===== src/rtl/bin2dec_tx_pkg.sv =====
// Shared state encoding and ASCII constants for the binary-to-decimal UART printer.
// Purely declarative; no logic, no latency, no flow control.
// Imported by bin2dec_tx.
package bin2dec_tx_pkg;

    typedef enum logic [2:0] {
        S_IDLE,
        S_CONV,
        S_SIGN,
        S_DIGIT,
        S_CR,
        S_LF
    } state_t;

    localparam logic [7:0] ASCII_ZERO  = 8'h30;
    localparam logic [7:0] ASCII_MINUS = 8'h2D;
    localparam logic [7:0] ASCII_CR    = 8'h0D;
    localparam logic [7:0] ASCII_LF    = 8'h0A;

endpackage


===== src/rtl/bin2dec_tx_dd_step.sv =====
// One double-dabble step: add 3 to every BCD digit >= 5, then shift left by one bit.
// Combinational, zero latency.
// No flow control; the caller decides when to register the result.
module dd_step #(
    parameter int DIG = 10
) (
    input  logic [4*DIG-1:0] bcd_in,
    input  logic             shift_in,
    output logic [4*DIG-1:0] bcd_out
);

    logic [4*DIG-1:0] adj;

    always_comb begin
        adj = '0;
        for (int i = 0; i < DIG; i++) begin
            if (bcd_in[4*i +: 4] >= 4'd5)
                adj[4*i +: 4] = bcd_in[4*i +: 4] + 4'd3;
            else
                adj[4*i +: 4] = bcd_in[4*i +: 4];
        end
    end

    assign bcd_out = {adj[4*DIG-2:0], shift_in};

endmodule


===== src/rtl/bin2dec_tx.sv =====
// Prints a W-bit result as ASCII decimal (optional '-', optional CR LF) to a UART TX.
// First byte is valid W+1 cycles after done; one byte per accepted handshake after that.
// Holds tx_data/tx_valid until tx_ready; done arriving while busy is dropped and flagged on ovr.
module bin2dec_tx
    import bin2dec_tx_pkg::*;
#(
    parameter int W       = 32,
    parameter int DIG     = 10,
    parameter int TERM_EN = 1
) (
    input  logic         clk,
    input  logic         rst,
    input  logic [W-1:0] result,
    input  logic         done,
    input  logic         sgn,
    output logic [7:0]   tx_data,
    output logic         tx_valid,
    input  logic         tx_ready,
    output logic         busy,
    output logic         ovr
);

    localparam int IW = (DIG > 1) ? $clog2(DIG) : 1;
    localparam int CW = $clog2(W + 1);

    state_t              state_q, state_d;
    logic [W-1:0]        shreg_q;
    logic [DIG-1:0][3:0] bcd_q;
    logic [4*DIG-1:0]    bcd_step;
    logic [CW-1:0]       cnt_q;
    logic [IW-1:0]       idx_q;
    logic [IW-1:0]       top_idx;
    logic                neg_q;
    logic                ovr_q;
    logic                is_neg;

    dd_step #(.DIG(DIG)) u_dd_step (
        .bcd_in   (bcd_q),
        .shift_in (shreg_q[W-1]),
        .bcd_out  (bcd_step)
    );

    assign is_neg = sgn && result[W-1];
    assign busy   = (state_q != S_IDLE);
    assign ovr    = ovr_q;

    // Most significant nonzero digit; a zero value still prints digit 0.
    always_comb begin
        top_idx = '0;
        for (int i = 0; i < DIG; i++) begin
            if (bcd_q[i] != 4'd0)
                top_idx = IW'(i);
        end
    end

    always_comb begin
        state_d  = state_q;
        tx_valid = 1'b0;
        tx_data  = 8'h00;
        case (state_q)
            S_IDLE: begin
                if (done)
                    state_d = S_CONV;
            end
            S_CONV: begin
                if (cnt_q == '0)
                    state_d = neg_q ? S_SIGN : S_DIGIT;
            end
            S_SIGN: begin
                tx_valid = 1'b1;
                tx_data  = ASCII_MINUS;
                if (tx_ready)
                    state_d = S_DIGIT;
            end
            S_DIGIT: begin
                tx_valid = 1'b1;
                tx_data  = ASCII_ZERO + {4'h0, bcd_q[idx_q]};
                if (tx_ready && idx_q == '0)
                    state_d = (TERM_EN != 0) ? S_CR : S_IDLE;
            end
            S_CR: begin
                tx_valid = 1'b1;
                tx_data  = ASCII_CR;
                if (tx_ready)
                    state_d = S_LF;
            end
            S_LF: begin
                tx_valid = 1'b1;
                tx_data  = ASCII_LF;
                if (tx_ready)
                    state_d = S_IDLE;
            end
            default: state_d = S_IDLE;
        endcase
    end

    always_ff @(posedge clk) begin
        if (rst)
            state_q <= S_IDLE;
        else
            state_q <= state_d;
    end

    always_ff @(posedge clk) begin
        if (rst) begin
            shreg_q <= '0;
            bcd_q   <= '0;
            cnt_q   <= '0;
            idx_q   <= '0;
            neg_q   <= 1'b0;
            ovr_q   <= 1'b0;
        end else begin
            ovr_q <= done && busy;
            case (state_q)
                S_IDLE: begin
                    if (done) begin
                        // Two's-complement negate; -2^(W-1) maps onto itself, which is the right magnitude.
                        shreg_q <= is_neg ? -result : result;
                        neg_q   <= is_neg;
                        bcd_q   <= '0;
                        cnt_q   <= CW'(W);
                    end
                end
                S_CONV: begin
                    if (cnt_q != '0) begin
                        bcd_q   <= bcd_step;
                        shreg_q <= shreg_q << 1;
                        cnt_q   <= cnt_q - 1'b1;
                    end else begin
                        idx_q   <= top_idx;
                    end
                end
                S_DIGIT: begin
                    if (tx_ready && idx_q != '0)
                        idx_q <= idx_q - 1'b1;
                end
                default: ;
            endcase
        end
    end

endmodule


===== config.mk =====
export PLATFORM = ihp-sg13g2
export DESIGN_NAME = bin2dec_tx
export DESIGN_NICKNAME = d
export VERILOG_FILES = /design/src/rtl/bin2dec_tx_pkg.sv /design/src/rtl/bin2dec_tx_dd_step.sv /design/src/rtl/bin2dec_tx.sv
export SDC_FILE = /design/constraint.sdc
export NUM_CORES = 1
export LEC_CHECK = 0
export BUFFER_PORTS_ARGS = -buffer_cell sg13g2_buf_2
export CAP_MARGIN = 20
export CELL_PAD_IN_SITES_DETAIL_PLACEMENT = 1
export CELL_PAD_IN_SITES_GLOBAL_PLACEMENT = 1
export CORE_UTILIZATION = 44
export CTS_CLUSTER_SIZE = 6
export DETAILED_ROUTE_END_ITERATION = 7
export GPL_TIMING_DRIVEN = 0
export PLACE_DENSITY = 0.75
export SLEW_MARGIN = 0
export SYNTH_ARGS = -nofsm -noshare
export SYNTH_HDL_FRONTEND = slang
export SYNTH_HIERARCHICAL = 1
export SYNTH_SLANG_ARGS = --single-unit

===== constraint.sdc =====
create_clock -name clk -period 1.42 [get_ports clk]
set_input_delay 0.284 -clock clk [delete_from_list [all_inputs] [get_ports clk]]
set_output_delay 0.284 -clock clk [all_outputs]
set_load 0.005 [all_outputs]

==> results of run 1 <==
through the flow:
stage | total power, µW | std cells
after detailed placement | 7740 | 1015
after floorplan | 6210 | 918
after CTS | 11300 | 1053
after global placement | 7250 | 957
after global routing | 13800 | 1100
final | 13300 | 1100
timing repair:
action,in CTS,in global routing
gates resized for setup,127,105
setup buffers,17,50
pin swaps,13,78
setup endpoints to repair,91,83
cloned,0,0
routing by layer:
| metal | wire length (µm) | GRT usage (%) |
|---|---|---|
| Metal5 | 19 | 0 |
| Metal3 | 13700 | 15.7 |
| Metal4 | 3800 | 1.11 |
| Metal2 | 20200 | 31.7 |
cell usage after synthesis (3+ instances only):
master    number
o21ai_1      104
dfrbpq_1      87
nand2_1       85
a21oi_1       84
nand3_1       70
nor2_1        54
buf_1         43
nand2b_1      36
inv_1         31
mux2_1        29
nor3_1        22
nor4_1        21
a21o_1        20
and2_1        18
xnor2_1       18
buf_2         17
a221oi_1      15
nand4_1       14
mux4_1         8
or2_1          7
and4_1         6
nand3b_1       6
nor2b_1        6
a22oi_1        5
buf_4          5
and3_1         4
nor4_2         4
or4_1          3
report_power, final:
group	internal (µW)	total, µW	switching, µW
combinational	3430	6520	3090
clock	1710	2570	867
sequential	4020	4250	228
registers in the layout, indices dropped and copies added (netlist names):
register,flops
bcd_q,40
shreg_q,32
cnt_q,6
idx_q,4
state_q,3
neg_q,1
ovr,1
path summary, 6_finish.rpt:
kind | from | endpoint
setup / recovery | idx_q[0] | tx_data[0]
hold / removal | result[21] | shreg_q[21]
setup reg to reg | state_q[1] | shreg_q[31]
hold reg to reg | shreg_q[10] | shreg_q[10]
cells by family after synthesis:
| kind of cell | share of synthesized area (%) |
|---|---|
| buffers and inverters | 6.31 |
| and+or+nand+nor | 27.9 |
| xor gates and xnor gates | 2.50 |
| muxes | 7.17 |
| AOI/OAI and AO/OA | 19.3 |
| other | 0.125 |
| DFF | 36.8 |
layout make-up:
cell class	instances	share of cell area [%]
Multi-Input combinational cell	645	42.5
Sequential cell	87	26.8
Timing Repair Buffer	161	14.7
Buffer	61	5.72
Clock buffer	17	4.71
Tie cell	89	4.06
Inverter	31	1.14
Clock inverter	9	0.308
cells in the final DEF, fill, tap and decap left out, types with 7 or more instances in the layout:
cell type / instances
xnor2_1: 18
buf_1: 84
nand2b_1: 36
nor2_1: 50
buf_2: 62
inv_1: 39
buf_4: 17
nand2_2: 9
a21oi_2: 8
buf_8: 40
nand3_1: 70
a21o_1: 20
nor3_1: 19
buf_16: 36
nand4_1: 14
mux4_1: 8
nand2_1: 76
and2_1: 16
nor4_2: 10
dfrbpq_1: 83
o21ai_1: 104
tiehi: 87
nor4_1: 15
mux2_1: 29
a221oi_1: 15
a21oi_1: 76
or2_1: 7
worst min-delay path, stage by stage:
cell     delay [ns]
buf_2          0.08
nand3_1        0.04
nand3_1        0.07
==> flow_summary.yaml, run 1 <==
status:
  status: "complete, but fails checks"
  violations: "fanout limit, setup timing"
critical_path:
  worst-path-stages: 7
  cpMaxStageDelayCell: "mux4_1"
  slowest_delay_ns: 0.22
  required_ns: 1.14
  path_max_fanout: 5
  cp_cell_sequence: "buf_8 > buf_16 > mux4_1 > mux2_1 > a221oi_1 > inv_1 > buf_2"
  critPathTopFamily: "multiplexers"
  critPathKind: "flop to primary output"
  cp-start-kind: "flop"
  crit_buf_inv: 4
  critPathCaptureType: "primary output"
  ff2ff_setup_slack_ns: -0.14
  worstPathArrival_ns: 1.39
  ff2ff_path_depth: 14
sta:
  period_needed_ns: 1.67
  worst_pin_slew_ns: 0.447
  hold-worst-slack_ns: 0.224
  rsz0062_at_grt: "true"
  drv_fanout: 1
  maxSlewHeadroom_pct: 82.2
  period_share_pct: 118
  fin_skew_ns: 0.0100
  setup_tns_ns: -3.10
  drv_slew: 0
  final_hold_viol_count: 0
  setup_viol: 61
  max_freq_ghz: 0.598
  fin_ws_ns: -0.252
yosys:
  ys_top_cells_by_area: "dfrbpq_1 (37%), o21ai_1 (8.1%), a21oi_1 (6.6%)"
  synth-main-ff-cell: "dfrbpq_1"
  postSynthCellCount: 831
  yosysSeqAreaShare_pct: 36.8
  yosysTopAreaCell: "dfrbpq_1"
  yosysWarnings: 4
  synth_seq_cells: 87
  netlist_area_um2: 11600
  yosys.cell_types.count: 35
  syn_area_per_cell_um2: 13.9
  yosysTopAreaCellShare_pct: 36.8
clock_tree:
  cts_num_sinks: 87
  cts_buffers: 17
  cts_tree: "done"
  clk_pin_slew_ns: 0.03
  clk_latency_ns: 0.30
  htreeDepth: 4
  hold_buffers: 0
  root_buffer: "buf_8"
  cts.path.max_buffers: 2
layout:
  design_area_um2: 15900
  seqCellArea_um2: 4270
  multi_input_area_um2: 6760
  post-route-util_pct: 61.9
  drive_gt1_share_pct: 18.0
  fillers: 1736
  fin_nets: 1130
  syn_to_final_growth_pct: 37.2
  antennaDiodeCount: 0
global_routing:
  track_usage_pct: 11.6
  grt_pass1_wl_mm: 51.5
  grt.overflow.total: 0
  grt_max_degree: 17
  grt_pass1_vias: 7093
  antenna_found_initial: 0
hold_path:
  hold_path.class: "input port to flop"
  hold_depth: 3
routing:
  wl_per_cell_um: 34.3
  first_pass_iters: 5
  drtIter0Drc: 663
  viasPerCell: 6.94
  via_count: 7634
  routed_wl_mm: 37.7
  ant_nets: 0
  route.detailed.drc: 0
place:
  hpwl_mm: 26.1
  dpl_cell_area_um2: 13000
  place.gp.congestion: 0.524
  dp_slack_ns: -0.630
  port_buffers: 39
floorplan:
  num_rows: 42
  die_area_um2: 38900
  die_h_um: 197
  start_util_pct: 45.1
  coreArea_um2: 25700
  taps: 0
  ioPinCount: 48
  die_w_um: 197
job:
  drv_cap: 0
pwr:
  power.density_nw_per_um2: 839
  p_leak_uw: 0.606
  vdd_drop_max_mv: 23.0
(Power assumes the default switching activity.)
==> run 2, diff against run 1 <==
==> constraint.sdc (replaced) <==
create_clock -name clk -period 1.42 [get_ports clk]
set_input_delay 0.071 -clock clk [delete_from_list [all_inputs] [get_ports clk]]
set_output_delay 0.071 -clock clk [all_outputs]
set_load 0.005 [all_outputs]
==> run 2 against run 1 <==
Effect of this change: fmax up 19%; critical endpoint is now shreg_q[28]; final area down 7.9%; worst setup slack better by 0.27 ns; utilization down 4.9 points; clock skew down 0.0067 ns; combinational power down 29%; the run ends with fanout limit unresolved; die area unchanged.
==> flow_summary.yaml, run 2 (synthesis gave the netlist of run 1 again) <==
global_routing:
  grt_max_degree: 17
  grt.overflow.total: 0
  grt_pass1_vias: 6997
  track_usage_pct: 11.2
  antenna_found_initial: 0
  grt_pass1_wl_mm: 49.9
place:
  dp_cells: 1015
  place.gp.congestion: 0.563
  port_buffers: 39
  dp_slack_ns: -0.604
  hpwl_mm: 25.4
routing:
  wl_per_cell_um: 31.6
  routed_wl_mm: 33.7
  route.detailed.drc: 0
  ant_nets: 0
  first_pass_iters: 5
  via_count: 7116
  viasPerCell: 6.67
  drtIter0Drc: 587
clock_tree:
  clk_pin_slew_ns: 0.03
  clk_latency_ns: 0.30
  htreeDepth: 4
  cts_tree: "done"
  root_buffer: "buf_8"
  cts_num_sinks: 87
  cts.path.max_buffers: 2
  cts_buffers: 17
pwr:
  power.total_uw: 11400
  p_leak_uw: 0.665
  vdd_drop_max_mv: 17.2
  power.density_nw_per_um2: 777
layout:
  fin_nets: 1097
  reg.largest.list: "bcd_q x40, shreg_q x32, cnt_q x6"
  drive_gt1_share_pct: 14.1
  final_common_cell: "o21ai_1"
  syn_to_final_growth_pct: 26.4
  post-route-util_pct: 57.1
  largest_reg_flops: 40
  top_register: "bcd_q"
  final_cell_mix: "o21ai_1 (104), tiehi (87), dfrbpq_1 (84)"
  antennaDiodeCount: 0
  final_cells: 1067
hold_path:
  min_from: "result[0]"
  hold_path.class: "input port to flop"
  min_to: "shreg_q[0]"
  hold_depth: 3
critical_path:
  worstPathArrival_ns: 1.58
  critPathCaptureType: "flop"
  ff2ff_setup_slack_ns: 0.01
  critPathKind: "flop to flop"
  ff2ff_path_depth: 13
  r2r-end: "shreg_q[28]"
  r2r_start: "state_q[2]"
  startpoint: "state_q[2]"
  required_ns: 1.59
  path_max_fanout: 3
  cp-start-kind: "flop"
sta:
  maxSlewHeadroom_pct: 84.3
  drv_slew: 0
  drv_fanout: 1
  period_needed_ns: 1.41
  max_freq_ghz: 0.711
  setup_tns_ns: 0
  fin_skew_ns: 0.00334
  period_share_pct: 99.1
  rsz0062_at_grt: "true"
  fin_ws_ns: 0.0133
  final_hold_viol_count: 0
  setup_viol: 0
  worst_pin_slew_ns: 0.393
job:
  drv_cap: 0
floorplan:
  coreArea_um2: 25700
  ioPinCount: 48
  start_util_pct: 45.1
  num_rows: 42
  die_h_um: 197
  taps: 0
  die_area_um2: 38900
  die_w_um: 197
status:
  status: "complete, but fails checks"
  violations: "fanout limit"
-- run 2: changes by cell type in the layout (fill, tap and decap cells not counted), sizes merged --
| cell | previous run | this run |
|---|---|---|
| buf | 239 | 205 |
| dlygate4sd3 | 0 | 1 |
-- run 2: routing by layer --
layer	up-vias	GRT usage (%)	routed length (µm)
Metal4	11	0.912	2460
Metal5	-	0	56
Metal2	3405	29.7	17900
Metal3	285	15.8	13200
Metal1	3415	-	-
-- run 2: worst max-delay path by stage --
| stage | end |
|---|---|
| after floorplan | shreg_q[30] |
| after global placement | shreg_q[30] |
| after detailed placement | shreg_q[11] |
| after CTS | shreg_q[11] |
| after global routing | bcd_q[16] |
| final | shreg_q[28] |
-- run 2: cell type report --
type,instances,area [µm²]
multi-input cells,645,6670
clock buffers,17,749
repair buffers,128,1520
inverters,31,169
plain buffers,61,579
fillers,1801,11000
clock inverters,9,49.0
tie cells,89,646
flip-flops and latches,87,4270
-- run 2: power breakdown --
part,total (µW),switching (µW),internal [µW]
Combinational,4610,2600,2010
Sequential,4230,214,4020
Clock,2540,835,1700
-- run 2: worst max-delay path, cell delays in order, from the launching register on --
cell,delay [ns]
dfrbpq_2,0.19
buf_2,0.09
nor3_2,0.12
and2_2,0.16
buf_1,0.09
buf_1,0.07
buf_1,0.07
buf_1,0.07
buf_1,0.06
buf_1,0.07
buf_1,0.10
a21oi_1,0.08
o21ai_1,0.06
a221oi_1,0.06
-- run 2: repair_timing --
item                       in CTS  in global routing
gates resized for setup        79                 38
hold buffers                    1                  0
setup endpoints to repair      88                 75
setup buffers                  11                 19
pin swaps                       7                 20
hold endpoints to repair        1                  0
-- run 2: through the flow --
step / area (µm²) / hold WS [ns]
after global routing: 14700 / 0.0218
after CTS: 14200 / 0.00914
after detailed placement: 13000 / 0.285
after global placement: 12600 / 0.279
after floorplan: 12200 / 0.172
final: 14700 / 0.0291
==> run 3, diff against run 2 <==
==> constraint.sdc (replaced) <==
create_clock -name clk -period 1.42 [get_ports clk]
set_input_delay 0.213 -clock clk [delete_from_list [all_inputs] [get_ports clk]]
set_output_delay 0.213 -clock clk [all_outputs]
set_load 0.005 [all_outputs]
==> run 3 against run 2 <==
Effect of this change: the run ends with fanout limit, setup timing unresolved; hold slack improved by 0.12 ns; sequential power barely moved; die area did not move; wire length rose by 6.5%; first-iteration DRC count rose by 15%; power rose by 11%; final cell count rose by 2.6%; fmax fell by 12%; final area rose by 5.3%; critical path depth fell by 7; combinational power rose by 27%; largest cell class unchanged; largest power group unchanged; highest routed layer unchanged.
==> flow_summary.yaml, run 3 (synthesis gave the netlist of run 1 again) <==
clock_tree:
  cts_tree: "done"
  cts.path.max_buffers: 2
  htreeDepth: 4
  clk_pin_slew_ns: 0.03
  clk_latency_ns: 0.30
  root_buffer: "buf_8"
  cts_buffers: 17
  hold_buffers: 0
  cts_num_sinks: 87
sta:
  drv_fanout: 1
  fin_ws_ns: -0.176
  rsz0062_at_grt: "true"
  drv_slew: 0
  hold-worst-slack_ns: 0.146
  period_share_pct: 112
  setup_tns_ns: -0.590
  setup_viol: 7
  period_needed_ns: 1.60
  final_hold_viol_count: 0
  fin_skew_ns: 0.00451
  maxSlewHeadroom_pct: 81.8
  max_freq_ghz: 0.627
  worst_pin_slew_ns: 0.457
floorplan:
  die_h_um: 197
  taps: 0
  start_util_pct: 45.1
  coreArea_um2: 25700
  ioPinCount: 48
  die_area_um2: 38900
  num_rows: 42
  die_w_um: 197
place:
  place.gp.congestion: 0.533
  dp_cells: 1015
  dp_slack_ns: -0.651
  hpwl_mm: 26.1
  port_buffers: 39
pwr:
  p_leak_uw: 0.626
  vdd_drop_max_mv: 30.0
  power.total_uw: 12700
  power.density_nw_per_um2: 821
routing:
  first_pass_iters: 5
  ant_nets: 0
  drtIter0Drc: 673
  metal2Wirelength_mm: 19.4
  routed_wl_mm: 35.9
  route.detailed.drc: 0
  viasPerCell: 6.76
  routed-wl-metal4_mm: 3.07
  dr_wl_metal3_mm: 13.4
  via_count: 7407
  wl_per_cell_um: 32.8
  top_layer_used: "Metal5"
layout:
  top_register: "bcd_q"
  largest_reg_flops: 40
  fin_nets: 1125
  final_common_cell: "o21ai_1"
  final_cell_mix: "o21ai_1 (104), tiehi (87), buf_1 (86)"
  drive_gt1_share_pct: 16.7
  final_cells: 1095
  reg.largest.list: "bcd_q x40, shreg_q x32, cnt_q x6"
  syn_to_final_growth_pct: 33.2
  antennaDiodeCount: 0
job:
  drv_cap: 0
critical_path:
  worstPathArrival_ns: 1.38
  critPathKind: "flop to primary output"
  critPathCaptureType: "primary output"
  required_ns: 1.21
  cp-start-kind: "flop"
  path_max_fanout: 7
global_routing:
  grt_max_degree: 17
  track_usage_pct: 11.8
  antenna_found_initial: 0
  grt.overflow.total: 0
  grt_pass1_wl_mm: 52.2
  grt_pass1_vias: 7196
status:
  status: "complete, but fails checks"
  violations: "fanout limit, setup timing"
hold_path:
  hold_path.class: "input port to flop"
run 3: cell types whose count changed in the layout (fill, tap and decap cells not counted), sizes merged:
cell	delta
dlygate4sd3	-1
buf	+29
run 3: metal layers:
layer	track usage (%)	vias up
Metal5	0	-
Metal4	0.650	4
Metal3	15.5	346
Metal2	33.2	3587
Metal1	-	3470
run 3: layout make-up:
cell class,instances,area [µm²]
plain buffers,62,853
clock buffers,17,749
clock inverters,9,49.0
fillers,1770,10200
inverters,31,174
multi-input cells,645,6720
flip-flops and latches,87,4270
tie cells,89,646
repair buffers,155,1980
run 3: critical path: stages (launching register included):
cell and delay [ns]:
dfrbpq_1 0.21, inv_1 0.18, nand2b_1 0.17, o21ai_1 0.19, a21oi_2 0.06, o21ai_1 0.15, buf_2 0.12
run 3: per-stage QoR:
stage	area [µm²]	utilization [%]
finish	15400	60.1
global route	15400	60.1
CTS	14800	57.5
detailed placement	13000	50.6
global placement	12600	49.0
floorplan	12200	-
run 3: repair_timing:
item	in CTS	in global routing
setup endpoints to repair	88	80
pin swaps	12	43
setup buffers	31	29
gates resized for setup	130	64
run 3: path summary, 6_finish.rpt:
kind | start | end | slack, ns | cells after the start
min reg2reg | shreg_q[10] | shreg_q[10] | 0.30 | 2
max reg2reg | state_q[2] | shreg_q[31] | -0.03 | 14
min | result[21] | shreg_q[21] | 0.15 | 3
max | idx_q[1] | tx_data[3] | -0.18 | 6
run 3: power breakdown:
group / total, µW / switching (µW) / internal, µW
combinational: 5860 / 2900 / 2970
sequential: 4230 / 215 / 4020
clock: 2570 / 866 / 1710
